### config.mk
export PLATFORM = asap7
export DESIGN_NAME = shader_fade_ctrl
export DESIGN_NICKNAME = d
export VERILOG_FILES = /design/src/rtl/shader_fade_ctrl.sv
export SDC_FILE = /design/constraint.sdc
export NUM_CORES = 1
export LEC_CHECK = 0
export ABC_CLOCK_PERIOD_IN_PS = 300
export BUFFER_PORTS_ARGS = -buffer_cell BUFx2_ASAP7_75t_R
export CAP_MARGIN = 0
export CELL_PAD_IN_SITES_DETAIL_PLACEMENT = 0
export CELL_PAD_IN_SITES_GLOBAL_PLACEMENT = 2
export CORE_UTILIZATION = 40
export CORNER = BC
export CTS_CLUSTER_DIAMETER = 50
export DETAILED_ROUTE_END_ITERATION = 10
export PLACE_DENSITY = 0.84
export SETUP_SLACK_MARGIN = 5.0
export SYNTH_ARGS = -nofsm -noshare
export SYNTH_HDL_FRONTEND = slang
export SYNTH_SLANG_ARGS = --single-unit
### constraint.sdc
# times in ps, capacitances in fF
create_clock -name clk -period 300 [get_ports clk]
set_input_delay 15 -clock clk [delete_from_list [all_inputs] [get_ports clk]]
set_output_delay 15 -clock clk [all_outputs]
set_load 0.5 [all_outputs]
### src/rtl/shader_fade_ctrl.sv
// Brightness sequencer for the pixel shader's 4-bit bright input.
// Holds, fades up, fades down or pulses the level at a prescaled step rate
// and emits a one-cycle done pulse when a sequence completes.
//
// state  | meaning
// -------+-----------------------------------------------------------
// IDLE   | waiting for a command; hold and degenerate commands finish here
// UP     | ramping bright up toward the latched target
// DOWN   | ramping bright down toward the latched target
// P_UP   | pulse rising half, ramps up to the latched peak
// P_DOWN | pulse falling half, ramps down to zero then repeats or ends
module shader_fade_ctrl #(
    parameter int TICK_DIV = 25_000_000,
    parameter int STEP     = 1
) (
    input  logic       clk,
    input  logic       rst,
    input  logic       start,
    input  logic       abort,
    input  logic [1:0] mode,
    input  logic [3:0] target,
    input  logic [3:0] cycles,
    output logic [3:0] bright,
    output logic       busy,
    output logic       done
);

    typedef enum logic [2:0] {
        IDLE   = 3'd0,
        UP     = 3'd1,
        DOWN   = 3'd2,
        P_UP   = 3'd3,
        P_DOWN = 3'd4
    } state_t;

    localparam int              PW        = (TICK_DIV > 1) ? $clog2(TICK_DIV) : 1;
    localparam logic [PW-1:0]   PRESC_MAX = PW'(TICK_DIV - 1);
    localparam logic [4:0]      STEP5     = 5'(STEP);

    state_t        state;
    logic [PW-1:0] presc;
    logic [3:0]    tgt;
    logic [3:0]    cycles_q;
    logic [3:0]    pulse_cnt;

    logic          tick;
    logic [4:0]    sum5;
    logic [4:0]    diff5;
    logic [3:0]    up_lv;
    logic [3:0]    floor_lv;
    logic [3:0]    dn_lv;

    // Next-level arithmetic, done one bit wider so the clamps can see overflow/borrow.
    always_comb begin
        tick     = (presc == PRESC_MAX);
        sum5     = {1'b0, bright} + STEP5;
        diff5    = {1'b0, bright} - STEP5;
        up_lv    = (sum5 > {1'b0, tgt}) ? tgt : sum5[3:0];
        floor_lv = diff5[4] ? 4'd0 : diff5[3:0];
        dn_lv    = (floor_lv > tgt) ? floor_lv : tgt;
    end

    // Sequencer FSM with prescaler, pulse counter and registered outputs.
    always_ff @(posedge clk) begin
        if (rst) begin
            state     <= IDLE;
            presc     <= '0;
            tgt       <= 4'd0;
            cycles_q  <= 4'd0;
            pulse_cnt <= 4'd0;
            bright    <= 4'd0;
            busy      <= 1'b0;
            done      <= 1'b0;
        end else begin
            done <= 1'b0;
            if (state == IDLE) begin
                presc <= '0;
                if (start && !abort) begin
                    tgt      <= target;
                    cycles_q <= cycles;
                    case (mode)
                        2'b00: begin
                            bright <= target;
                            done   <= 1'b1;
                        end
                        2'b01: begin
                            if (target <= bright) begin
                                done <= 1'b1;
                            end else begin
                                state <= UP;
                                busy  <= 1'b1;
                            end
                        end
                        2'b10: begin
                            if (target >= bright) begin
                                done <= 1'b1;
                            end else begin
                                state <= DOWN;
                                busy  <= 1'b1;
                            end
                        end
                        default: begin
                            if (target == 4'd0) begin
                                done <= 1'b1;
                            end else begin
                                pulse_cnt <= cycles;
                                state     <= P_UP;
                                busy      <= 1'b1;
                            end
                        end
                    endcase
                end
            end else if (abort) begin
                // bright deliberately left frozen at its current level
                state     <= IDLE;
                busy      <= 1'b0;
                presc     <= '0;
                pulse_cnt <= 4'd0;
            end else if (!tick) begin
                presc <= presc + 1'b1;
            end else begin
                presc <= '0;
                case (state)
                    UP: begin
                        bright <= up_lv;
                        if (up_lv == tgt) begin
                            state <= IDLE;
                            busy  <= 1'b0;
                            done  <= 1'b1;
                        end
                    end
                    DOWN: begin
                        bright <= dn_lv;
                        if (dn_lv == tgt) begin
                            state <= IDLE;
                            busy  <= 1'b0;
                            done  <= 1'b1;
                        end
                    end
                    P_UP: begin
                        bright <= up_lv;
                        if (up_lv == tgt) begin
                            state <= P_DOWN;
                        end
                    end
                    P_DOWN: begin
                        bright <= floor_lv;
                        if (floor_lv == 4'd0) begin
                            if (cycles_q == 4'd0) begin
                                state <= P_UP;
                            end else if (pulse_cnt == 4'd1) begin
                                pulse_cnt <= 4'd0;
                                state     <= IDLE;
                                busy      <= 1'b0;
                                done      <= 1'b1;
                            end else begin
                                pulse_cnt <= pulse_cnt - 4'd1;
                                state     <= P_UP;
                            end
                        end
                    end
                    default: begin
                        state <= IDLE;
                        busy  <= 1'b0;
                    end
                endcase
            end
        end
    end

endmodule

==> results.yml, run 1 <==
outcome:
  status: "finished clean"
setup_path:
  crit_path_start_kind: "flip-flop"
  path_cells: "OR3x1 > INVx1 > FAx1 > AO21x1 > AOI221x1 > AO22x1 > OA211x2 > OR4x1 > AO22x1"
  worst_path_most_repeated_cell: "AO22x1"
  cp.required_ps: 344
  path_max_fanout: 7
  cp-end-kind: "flip-flop"
  criticalPathCategory: "reg2reg"
  arrival_ps: 314
  slowest_delay_ps: 67
  crit_slowest_cell: "FAx1"
logic_synthesis:
  synthCells: 380
  synth_comb_area_leader: "simple AND/OR/NAND/NOR gates"
  ys_warn_count: 1
  synth-seq-cells: 46
  synth_area_um2: 47.04
  yosysTopAreaCell: "DFFHQNx1"
  synth-seq-area-share: 0.2852
  ys_async_sr_fraction: 0
  synth_compound_area_frac: 0.2641
  synth-main-ff-cell: "DFFHQNx1"
  synthAdderAreaFrac: 0.009919
  yosys.cell_count.top_type: "DFFHQNx1"
  synth.avg_cell_area_um2: 0.1238
  synthSimpleGateAreaFrac: 0.3407
  synth_common_cells: "46 x DFFHQNx1, 41 x AND3x1, 41 x NAND2x1"
  netlist_top_cells_area: "DFFHQNx1 29%, AND3x1 7.6%, NAND2x1 7.6%"
  synthXorXnorAreaFrac: 0.03410
  syn-num-nets: 395
  synth_top_area_frac: 0.2852
  synth.distinct_cells: 42
route:
  m4_length_um: 80
  wirelength_um: 967
  dr.pass1.iters: 3
  m3_length_um: 426
  vias_per_cell: 7.312
  wl_per_cell_um: 1.986
  initialDrtViolationCount: 57
  drc: 0
  drt-m2-wl_um: 435
  ant_nets: 0
  dr_total_vias: 3561
timing:
  setup_slack_ps: 29.60
  max_freq_mhz: 3698
  relSlewSlack: 0.6977
  finalSetupTns_ps: 0
  period_needed_ps: 270.4
  hold_violations: 0
  tightestPinTransition_ps: 96.75
  finalCritPeriodShare: 0.9013
  drv_slew: 0
  skew_ps: 3.383
  final-setup-viol-count: 0
  whs_ps: 3.192
  rsz0062_at_grt: "false"
floorplan:
  dieWidth_um: 12.84
  ios: 20
  rows: 39
  dieArea_um2: 164.9
  core-area_um2: 113.7
  die_h_um: 12.84
  start_util: 0.4136
global_routing:
  grt_max_degree: 22
  first_global_vias: 3242
  grt-ovfl-total: 0
  grt_use_total: 0.07165
  grt_first_pass_wirelength_mm: 1.554
clock_tree:
  clk_pin_slew_ps: 20
  tritoncts: "done"
  cts_buffers: 5
  cts_buffer_depth: 2
  worstSkewPairLatency_ps: 45
  htreeDepth: 2
  cts.repair.resized: 0
  cts_root_buf: "BUFx4"
  cts.sinks: 46
placement:
  dp_hpwl_um: 714.8
  io_buffers: 19
  place_congestion: 0.5903
  place_ws_ps: 26.81
  dp_cells: 468
cells_and_area:
  n_fill_cell: 589
  final_cell_count_no_fill: 487
  antennaDiodeCount: 0
  nets: 423
  layout-drive-gt1-share: 0.3472
  syn_to_final_growth_pct: 10.51
power_and_ir_drop:
  powerDensity_nw_per_um2: 18400
  p_leak_nw: 33.56
  peakVddDrop_uv: 8134
worst_hold_path:
  holdCritPathClass: "in2reg"
run:
  cap_violations: 0
metal layers:
metal	GRT usage	vias to the layer above	part of all wire
M1	-	1436	-
M2	0.1830	1931	0.45
M3	0.1282	164	0.44
M4	0.02223	28	0.083
M5	0.01821	2	0.025
M6	0	0	0
M7	0	-	0
cell type report:
class / instances / area (um2) / share of cell area
multi-input combinational: 280 / 30.52 / 0.5871
sequential: 46 / 13.41 / 0.2581
timing repair buffer: 46 / 3.587 / 0.06900
tap: 78 / 2.274 / 0.04376
inverter: 29 / 1.268 / 0.02440
clock buffer: 7 / 0.8165 / 0.01571
clock inverter: 1 / 0.1021 / 0.001964
final timing paths:
check / from / end / slack (ps) / depth (start not counted)
setup / recovery: bright[0] / bright[1] / 30 / 9
setup reg to reg: bright[0] / bright[1] / 30 / 9
hold reg to reg: presc[14] / presc[14] / 44 / 2
hold / removal: cycles[3] / cycles_q[3] / 3 / 3
metrics by stage:
| stage | power (mW) | instance area [um2] | utilization |
|---|---|---|---|
| after floorplan | 0.7599 | 47.04 | - |
| after global placement | 0.8081 | 50.26 | 0.4419 |
| after detailed placement | 0.8092 | 50.26 | 0.4419 |
| after CTS | 0.9579 | 51.98 | 0.4571 |
| after global routing | 0.9872 | 51.98 | 0.4571 |
| final | 0.9563 | 51.98 | 0.4571 |
state kept, by name, summed over array words and instances, names as in the netlist:
signal and cells:
bright 4, pulse_cnt 4, cycles_q 4, done 1, state 3, tgt 4, presc 25, busy 1
cell families (layout without fill, tap and decap cells):
family / after synthesis / after routing
flip-flops: 46 / 46
AND/OR/NAND/NOR: 170 / 170
buffers and inverters: 54 / 83
AO/OA/AOI/OAI: 97 / 97
adder cells (fa/ha/maj): 3 / 3
XOR/XNOR: 10 / 10
cells in the final DEF, fill, tap and decap left out, drive strengths merged, types with 2 or more instances in the layout:
cell    instances
BUF            53
AOI22           2
NAND2          41
AOI21           7
XOR2            6
OR3            18
NAND3           3
OAI21          10
OA211          24
AOI211          2
AO22            4
AOI221          6
OR4            11
AO32            2
AND2           12
AND4            6
DFFHQN         46
INV            30
AO21           18
AND3           41
AND5            3
OR2            18
AO221           8
AO211           2
NOR2           10
OA31            2
OR5             6
OA21            6
XNOR2           4
MAJ             2
OA22            2
timing repair:
item / in CTS / in global routing
setup buffers: 0 / 0
hold buffers: 11 / 0
endpoints found under the hold margin: 14 / 0
setup endpoints to repair: 0 / 0
worst max-delay path, delay by kind of cell, from the launching register on:
family | cells | cell delay (ps)
compound gates | 5 | 102
fa+ha+maj | 1 | 67
buf+inv | 1 | 12
flops | 1 | 40
simple gates | 2 | 48
power breakdown:
group	internal, mW	total, mW	switching (mW)
Combinational	0.234	0.491	0.258
Sequential	0.280	0.314	0.0340
Clock	0.0697	0.151	0.0813
Total	0.583	0.956	0.373
(Power assumes the default switching activity.)
==> run 2: changes to the inputs <==
- ABC_CLOCK_PERIOD_IN_PS: 300 -> 245
- BUFFER_PORTS_ARGS: -buffer_cell BUFx2_ASAP7_75t_R -> not set
- CORE_UTILIZATION: 40 -> 38
- DONT_BUFFER_PORTS: not set -> 1
- PLACE_DENSITY: 0.84 -> 0.81
- clock period: 300 -> 245 ps (I/O delays scaled with it)
==> results.yml, run 2 (synthesis results as in run 1) <==
outcome:
  status: "finished, violations left"
  violations: "setup timing"
setup_path:
  cp-endpoint: "bright[1]"
  arrival_ps: 289
  crit_start: "bright[2]"
  cp.required_ps: 288
  r2r_slack_ps: -1
  slowest_delay_ps: 46
  r2r-end: "bright[1]"
  r2r_start: "bright[2]"
  path_max_fanout: 4
  crit_path_start_kind: "flip-flop"
  cp-end-kind: "flip-flop"
  criticalPathCategory: "reg2reg"
  crit_slowest_cell: "FAx1"
  path_cells: "OR3x1 > INVx2 > FAx1 > AO21x1 > AOI221x1 > AO22x2 > OA211x2 > OR4x1 > AO22x1"
  rr_worst_depth: 9
route:
  dr_total_vias: 3809
  vias_per_cell: 7.173
  ant_nets: 0
  m4_length_um: 82
  wl_per_cell_um: 1.902
  m3_length_um: 470
  drt-m2-wl_um: 439
  drc: 0
  initialDrtViolationCount: 84
  dr.pass1.iters: 3
  wirelength_mm: 1.010
timing:
  drv_slew: 0
  tightestPinTransition_ps: 65.50
  relSlewSlack: 0.7953
  max_freq_mhz: 4057
  hold_violations: 0
  final-setup-viol-count: 1
  skew_ps: 4.013
  setup_slack_ps: -1.471
  finalCritPeriodShare: 1.006
  period_needed_ps: 246.5
  rsz0062_at_grt: "true"
power_and_ir_drop:
  peakVddDrop_uv: 9784
  p_leak_nw: 39.48
  powerDensity_nw_per_um2: 21620
  finalPower_mw: 1.208
floorplan:
  start_util: 0.3934
  dieWidth_um: 13.13
  die_h_um: 13.13
  rows: 40
  dieArea_um2: 172.3
  core-area_um2: 119.6
  ios: 20
clock_tree:
  tritoncts: "done"
  cts_root_buf: "BUFx4"
  clk_pin_slew_ps: 22
  cts_buffer_depth: 2
  cts_buffers: 5
  htreeDepth: 2
  worstSkewPairLatency_ps: 45
  cts.sinks: 46
cells_and_area:
  regMostFlops: "presc"
  layout_common_cells: "59 x BUFx3, 46 x DFFHQNx1, 41 x NAND2x1, 41 x AND3x1, 29 x BUFx2"
  nets: 465
  final_common_cell: "BUFx3"
  fin_area_um2: 55.87
  largest_reg_flops: 25
  final_cell_count_no_fill: 531
  layout-drive-gt1-share: 0.4191
  seqCellArea_um2: 13.41
  syn_to_final_growth_pct: 18.79
  fin_util: 0.4673
  multi_input_area_um2: 30.56
  antennaDiodeCount: 0
  n_fill_cell: 650
placement:
  placement.cell_area_um2: 52.18
  place_ws_ps: -8.622
  dp_cells: 487
  io_buffers: 0
  dp_hpwl_um: 763.7
  place_congestion: 0.5643
global_routing:
  grt_first_pass_wirelength_mm: 1.626
  first_global_vias: 3489
  grt_use_total: 0.07006
  grt_max_degree: 18
  grt-ovfl-total: 0
worst_hold_path:
  holdCritPathClass: "in2reg"
  min-delay-start: "target[3]"
run:
  cap_violations: 0
## run 2: cell count changes in the layout (fill, tap and decap cells not counted)
cell,before,now
INVx1,29,27
AO21x1,18,16
AO22x2,0,1
BUFx6f,0,1
AO21x2,0,2
BUFx3,16,59
INVx2,0,2
BUFx2,31,29
AO22x1,4,3
## run 2: where the power goes
group          switching (mW)  leakage [nW]  total, mW  internal [mW]
clock                  0.0998         0.734      0.185         0.0853
sequential             0.0374          7.55      0.380          0.343
combinational           0.328          31.2      0.643          0.315
total                   0.465          39.5       1.21          0.743
## run 2: per-layer routing
layer	vias up	share of wire	global-route usage
M2	2075	0.43	0.1719
M6	0	0	0
M1	1519	-	-
M4	18	0.081	0.01944
M3	195	0.47	0.1337
M7	-	0	0
M5	2	0.017	0.01561
## run 2: through the flow
step	hold WS, ps	TNS, ps
after floorplan	23.33	-97.15
after global placement	9.298	-10.31
after detailed placement	9.315	-31.09
after CTS	0.7123	0
after global routing	0.3354	-13.95
final	1.282	-1.471
## run 2: critical path: cells and delay by family (launching register included)
family	cells	cell delay, ps
AND/OR/NAND/NOR	2	48
adder cells (fa/ha/maj)	1	46
AO/OA/AOI/OAI	5	99
buffers and inverters	1	10
flip-flops	1	40
## run 2: worst min path at each step
stage,endpoint,cells past startpoint
2_1_floorplan,cycles_q[0],1
3_3_place_gp,state[2],1
3_5_place_dp,state[2],1
4_1_cts,cycles_q[1],3
5_1_grt,tgt[3],3
6_report,tgt[3],3
## run 2: final cells by class
| type | count | area share |
|---|---|---|
| inverters | 29 | 0.02323 |
| clock buffers | 7 | 0.01461 |
| clock inverters | 1 | 0.001827 |
| repair buffers | 88 | 0.1315 |
| well taps | 80 | 0.04175 |
| flip-flops and latches | 46 | 0.2401 |
| multi-input cells | 280 | 0.5470 |
## run 2: timing repair
item | in CTS | in global routing
endpoints found under the setup margin | 13 | 10
pin swaps | 6 | 5
endpoints found under the hold margin | 22 | 1
gates resized for setup | 2 | 0
hold buffers | 27 | 1
setup buffers | 2 | 6
==> run 3: changes to the inputs <==
- CORE_MARGIN: not set -> 2
- PLACE_DENSITY: 0.81 -> not set
- PLACE_DENSITY_LB_ADDON: not set -> 0.1
==> results.yml, run 3 (synthesis results as in run 1) <==
route:
  vias_per_cell: 7.161
  ant_nets: 0
  dr_total_vias: 3831
  wl_per_cell_um: 2.090
  drc: 0
  drt-m2-wl_um: 512
  m4_length_um: 89
  dr.pass1.iters: 4
  wirelength_mm: 1.118
  m3_length_um: 495
  initialDrtViolationCount: 138
setup_path:
  criticalPathCategory: "reg2reg"
  r2r-end: "bright[0]"
  crit_slowest_cell: "FAx1"
  arrival_ps: 292
  crit_path_start_kind: "flip-flop"
  rr_worst_depth: 9
  worst_path_most_repeated_cell: "AO21x1"
  cp-end-kind: "flip-flop"
  slowest_delay_ps: 47
  r2r_start: "bright[1]"
  crit_start: "bright[1]"
  cp.required_ps: 291
  path_cells: "OR3x1 > INVx2 > FAx1 > AO21x1 > AOI221x1 > AO22x2 > OA211x2 > AO21x1 > OA221x2"
  r2r_slack_ps: -1
  path_max_fanout: 4
global_routing:
  busiest_layer: "M2"
  grt_first_pass_wirelength_mm: 1.736
  grt_use_m4: 0.01802
  first_global_vias: 3436
  grt_use_total: 0.05828
  grt_max_degree: 18
  grt_use_m2: 0.1490
  grt-ovfl-total: 0
  grtUsagem3: 0.1035
timing:
  tightestPinTransition_ps: 57.33
  setup_slack_ps: -1.129
  period_needed_ps: 246.1
  rsz0062_at_grt: "true"
  finalCritPeriodShare: 1.005
  drv_slew: 0
  max_freq_mhz: 4063
  final-setup-viol-count: 1
  hold_violations: 0
  relSlewSlack: 0.8209
  skew_ps: 3.409
floorplan:
  die_h_um: 15.13
  rows: 40
  dieArea_um2: 228.8
  ios: 20
  core-area_um2: 119.6
  start_util: 0.3934
  dieWidth_um: 15.13
clock_tree:
  tritoncts: "done"
  worstSkewPairLatency_ps: 46
  cts_root_buf: "BUFx4"
  cts_buffer_depth: 2
  cts_buffers: 5
  cts.sinks: 46
  htreeDepth: 2
  clk_pin_slew_ps: 23
cells_and_area:
  fin_area_um2: 56.75
  antennaDiodeCount: 0
  syn_to_final_growth_pct: 20.65
  nets: 469
  final_common_cell: "BUFx3"
  regMostFlops: "presc"
  layout-drive-gt1-share: 0.4242
  largest_reg_flops: 25
  layout_common_cells: "57 x BUFx3, 46 x DFFHQNx1, 41 x NAND2x1, 41 x AND3x1, 31 x BUFx2"
  fin_util: 0.4746
worst_hold_path:
  min-delay-start: "target[3]"
  hold_end: "done"
  holdCritPathClass: "in2reg"
  holdPathStages: 4
placement:
  placement.cell_area_um2: 52.30
  dp_hpwl_um: 829.4
  place_congestion: 0.5948
  io_buffers: 0
outcome:
  violations: "setup timing"
  status: "finished, violations left"
power_and_ir_drop:
  peakVddDrop_uv: 11540
  powerDensity_nw_per_um2: 22700
  p_leak_nw: 40.67
  finalPower_mw: 1.288
run:
  cap_violations: 0
[run 3: how the worst max path moves through the flow]
stage / to / slack (ps) / cells past startpoint
finish: bright[0] / -1 / 9
global placement: presc[24] / -10 / 7
global route: state[0] / -6 / 8
CTS: bright[0] / 2 / 9
floorplan: presc[24] / -30 / 7
detailed placement: presc[24] / -12 / 7
[run 3: area by class of cell]
class	count	area, um2
clock buffers	7	1.181
clock inverters	1	0.1021
fillers	647	62.81
inverters	29	1.298
multi-input cells	280	30.62
flip-flops and latches	46	13.41
well taps	80	2.333
repair buffers	92	7.800
[run 3: where the power goes]
part | switching (mW) | leakage [nW] | total, mW | internal [mW]
sequential | 0.0386 | 7.55 | 0.381 | 0.343
combinational | 0.336 | 32.0 | 0.665 | 0.329
clock | 0.108 | 1.15 | 0.242 | 0.134
[run 3: metal layers]
metal,share of wire,vias to the layer above
M4,0.080,18
M6,0,0
M1,-,1527
M7,0,-
M2,0.46,2112
M5,0.018,0
M3,0.44,174
[run 3: through the flow]
stage	setup TNS, ps	std cells	hold WS, ps	setup WS, ps
3_3_place_gp	-22.88	487	9.223	-10.42
6_report	-1.129	535	2.300	-1.129
5_1_grt	-29.73	535	1.814	-6.120
2_1_floorplan	-97.15	380	23.33	-30.26
3_5_place_dp	-54.13	487	9.305	-11.56
4_1_cts	0	529	0.9060	1.899
[run 3: what timing repair did]
item | 4_1_cts | 5_1_grt
endpoints found under the hold margin | 21 | 0
setup buffers | 3 | 6
pin swaps | 5 | 1
setup endpoints to repair | 13 | 11
hold buffers | 31 | 0
gates resized for setup | 1 | 4
[run 3: critical path, delay by kind of cell (launching register included)]
kind,cells,cell delay (ps)
buffers and inverters,1,9
flip-flops,1,40
AO/OA/AOI/OAI,6,124
AND/OR/NAND/NOR,1,25
adder cells (fa/ha/maj),1,47
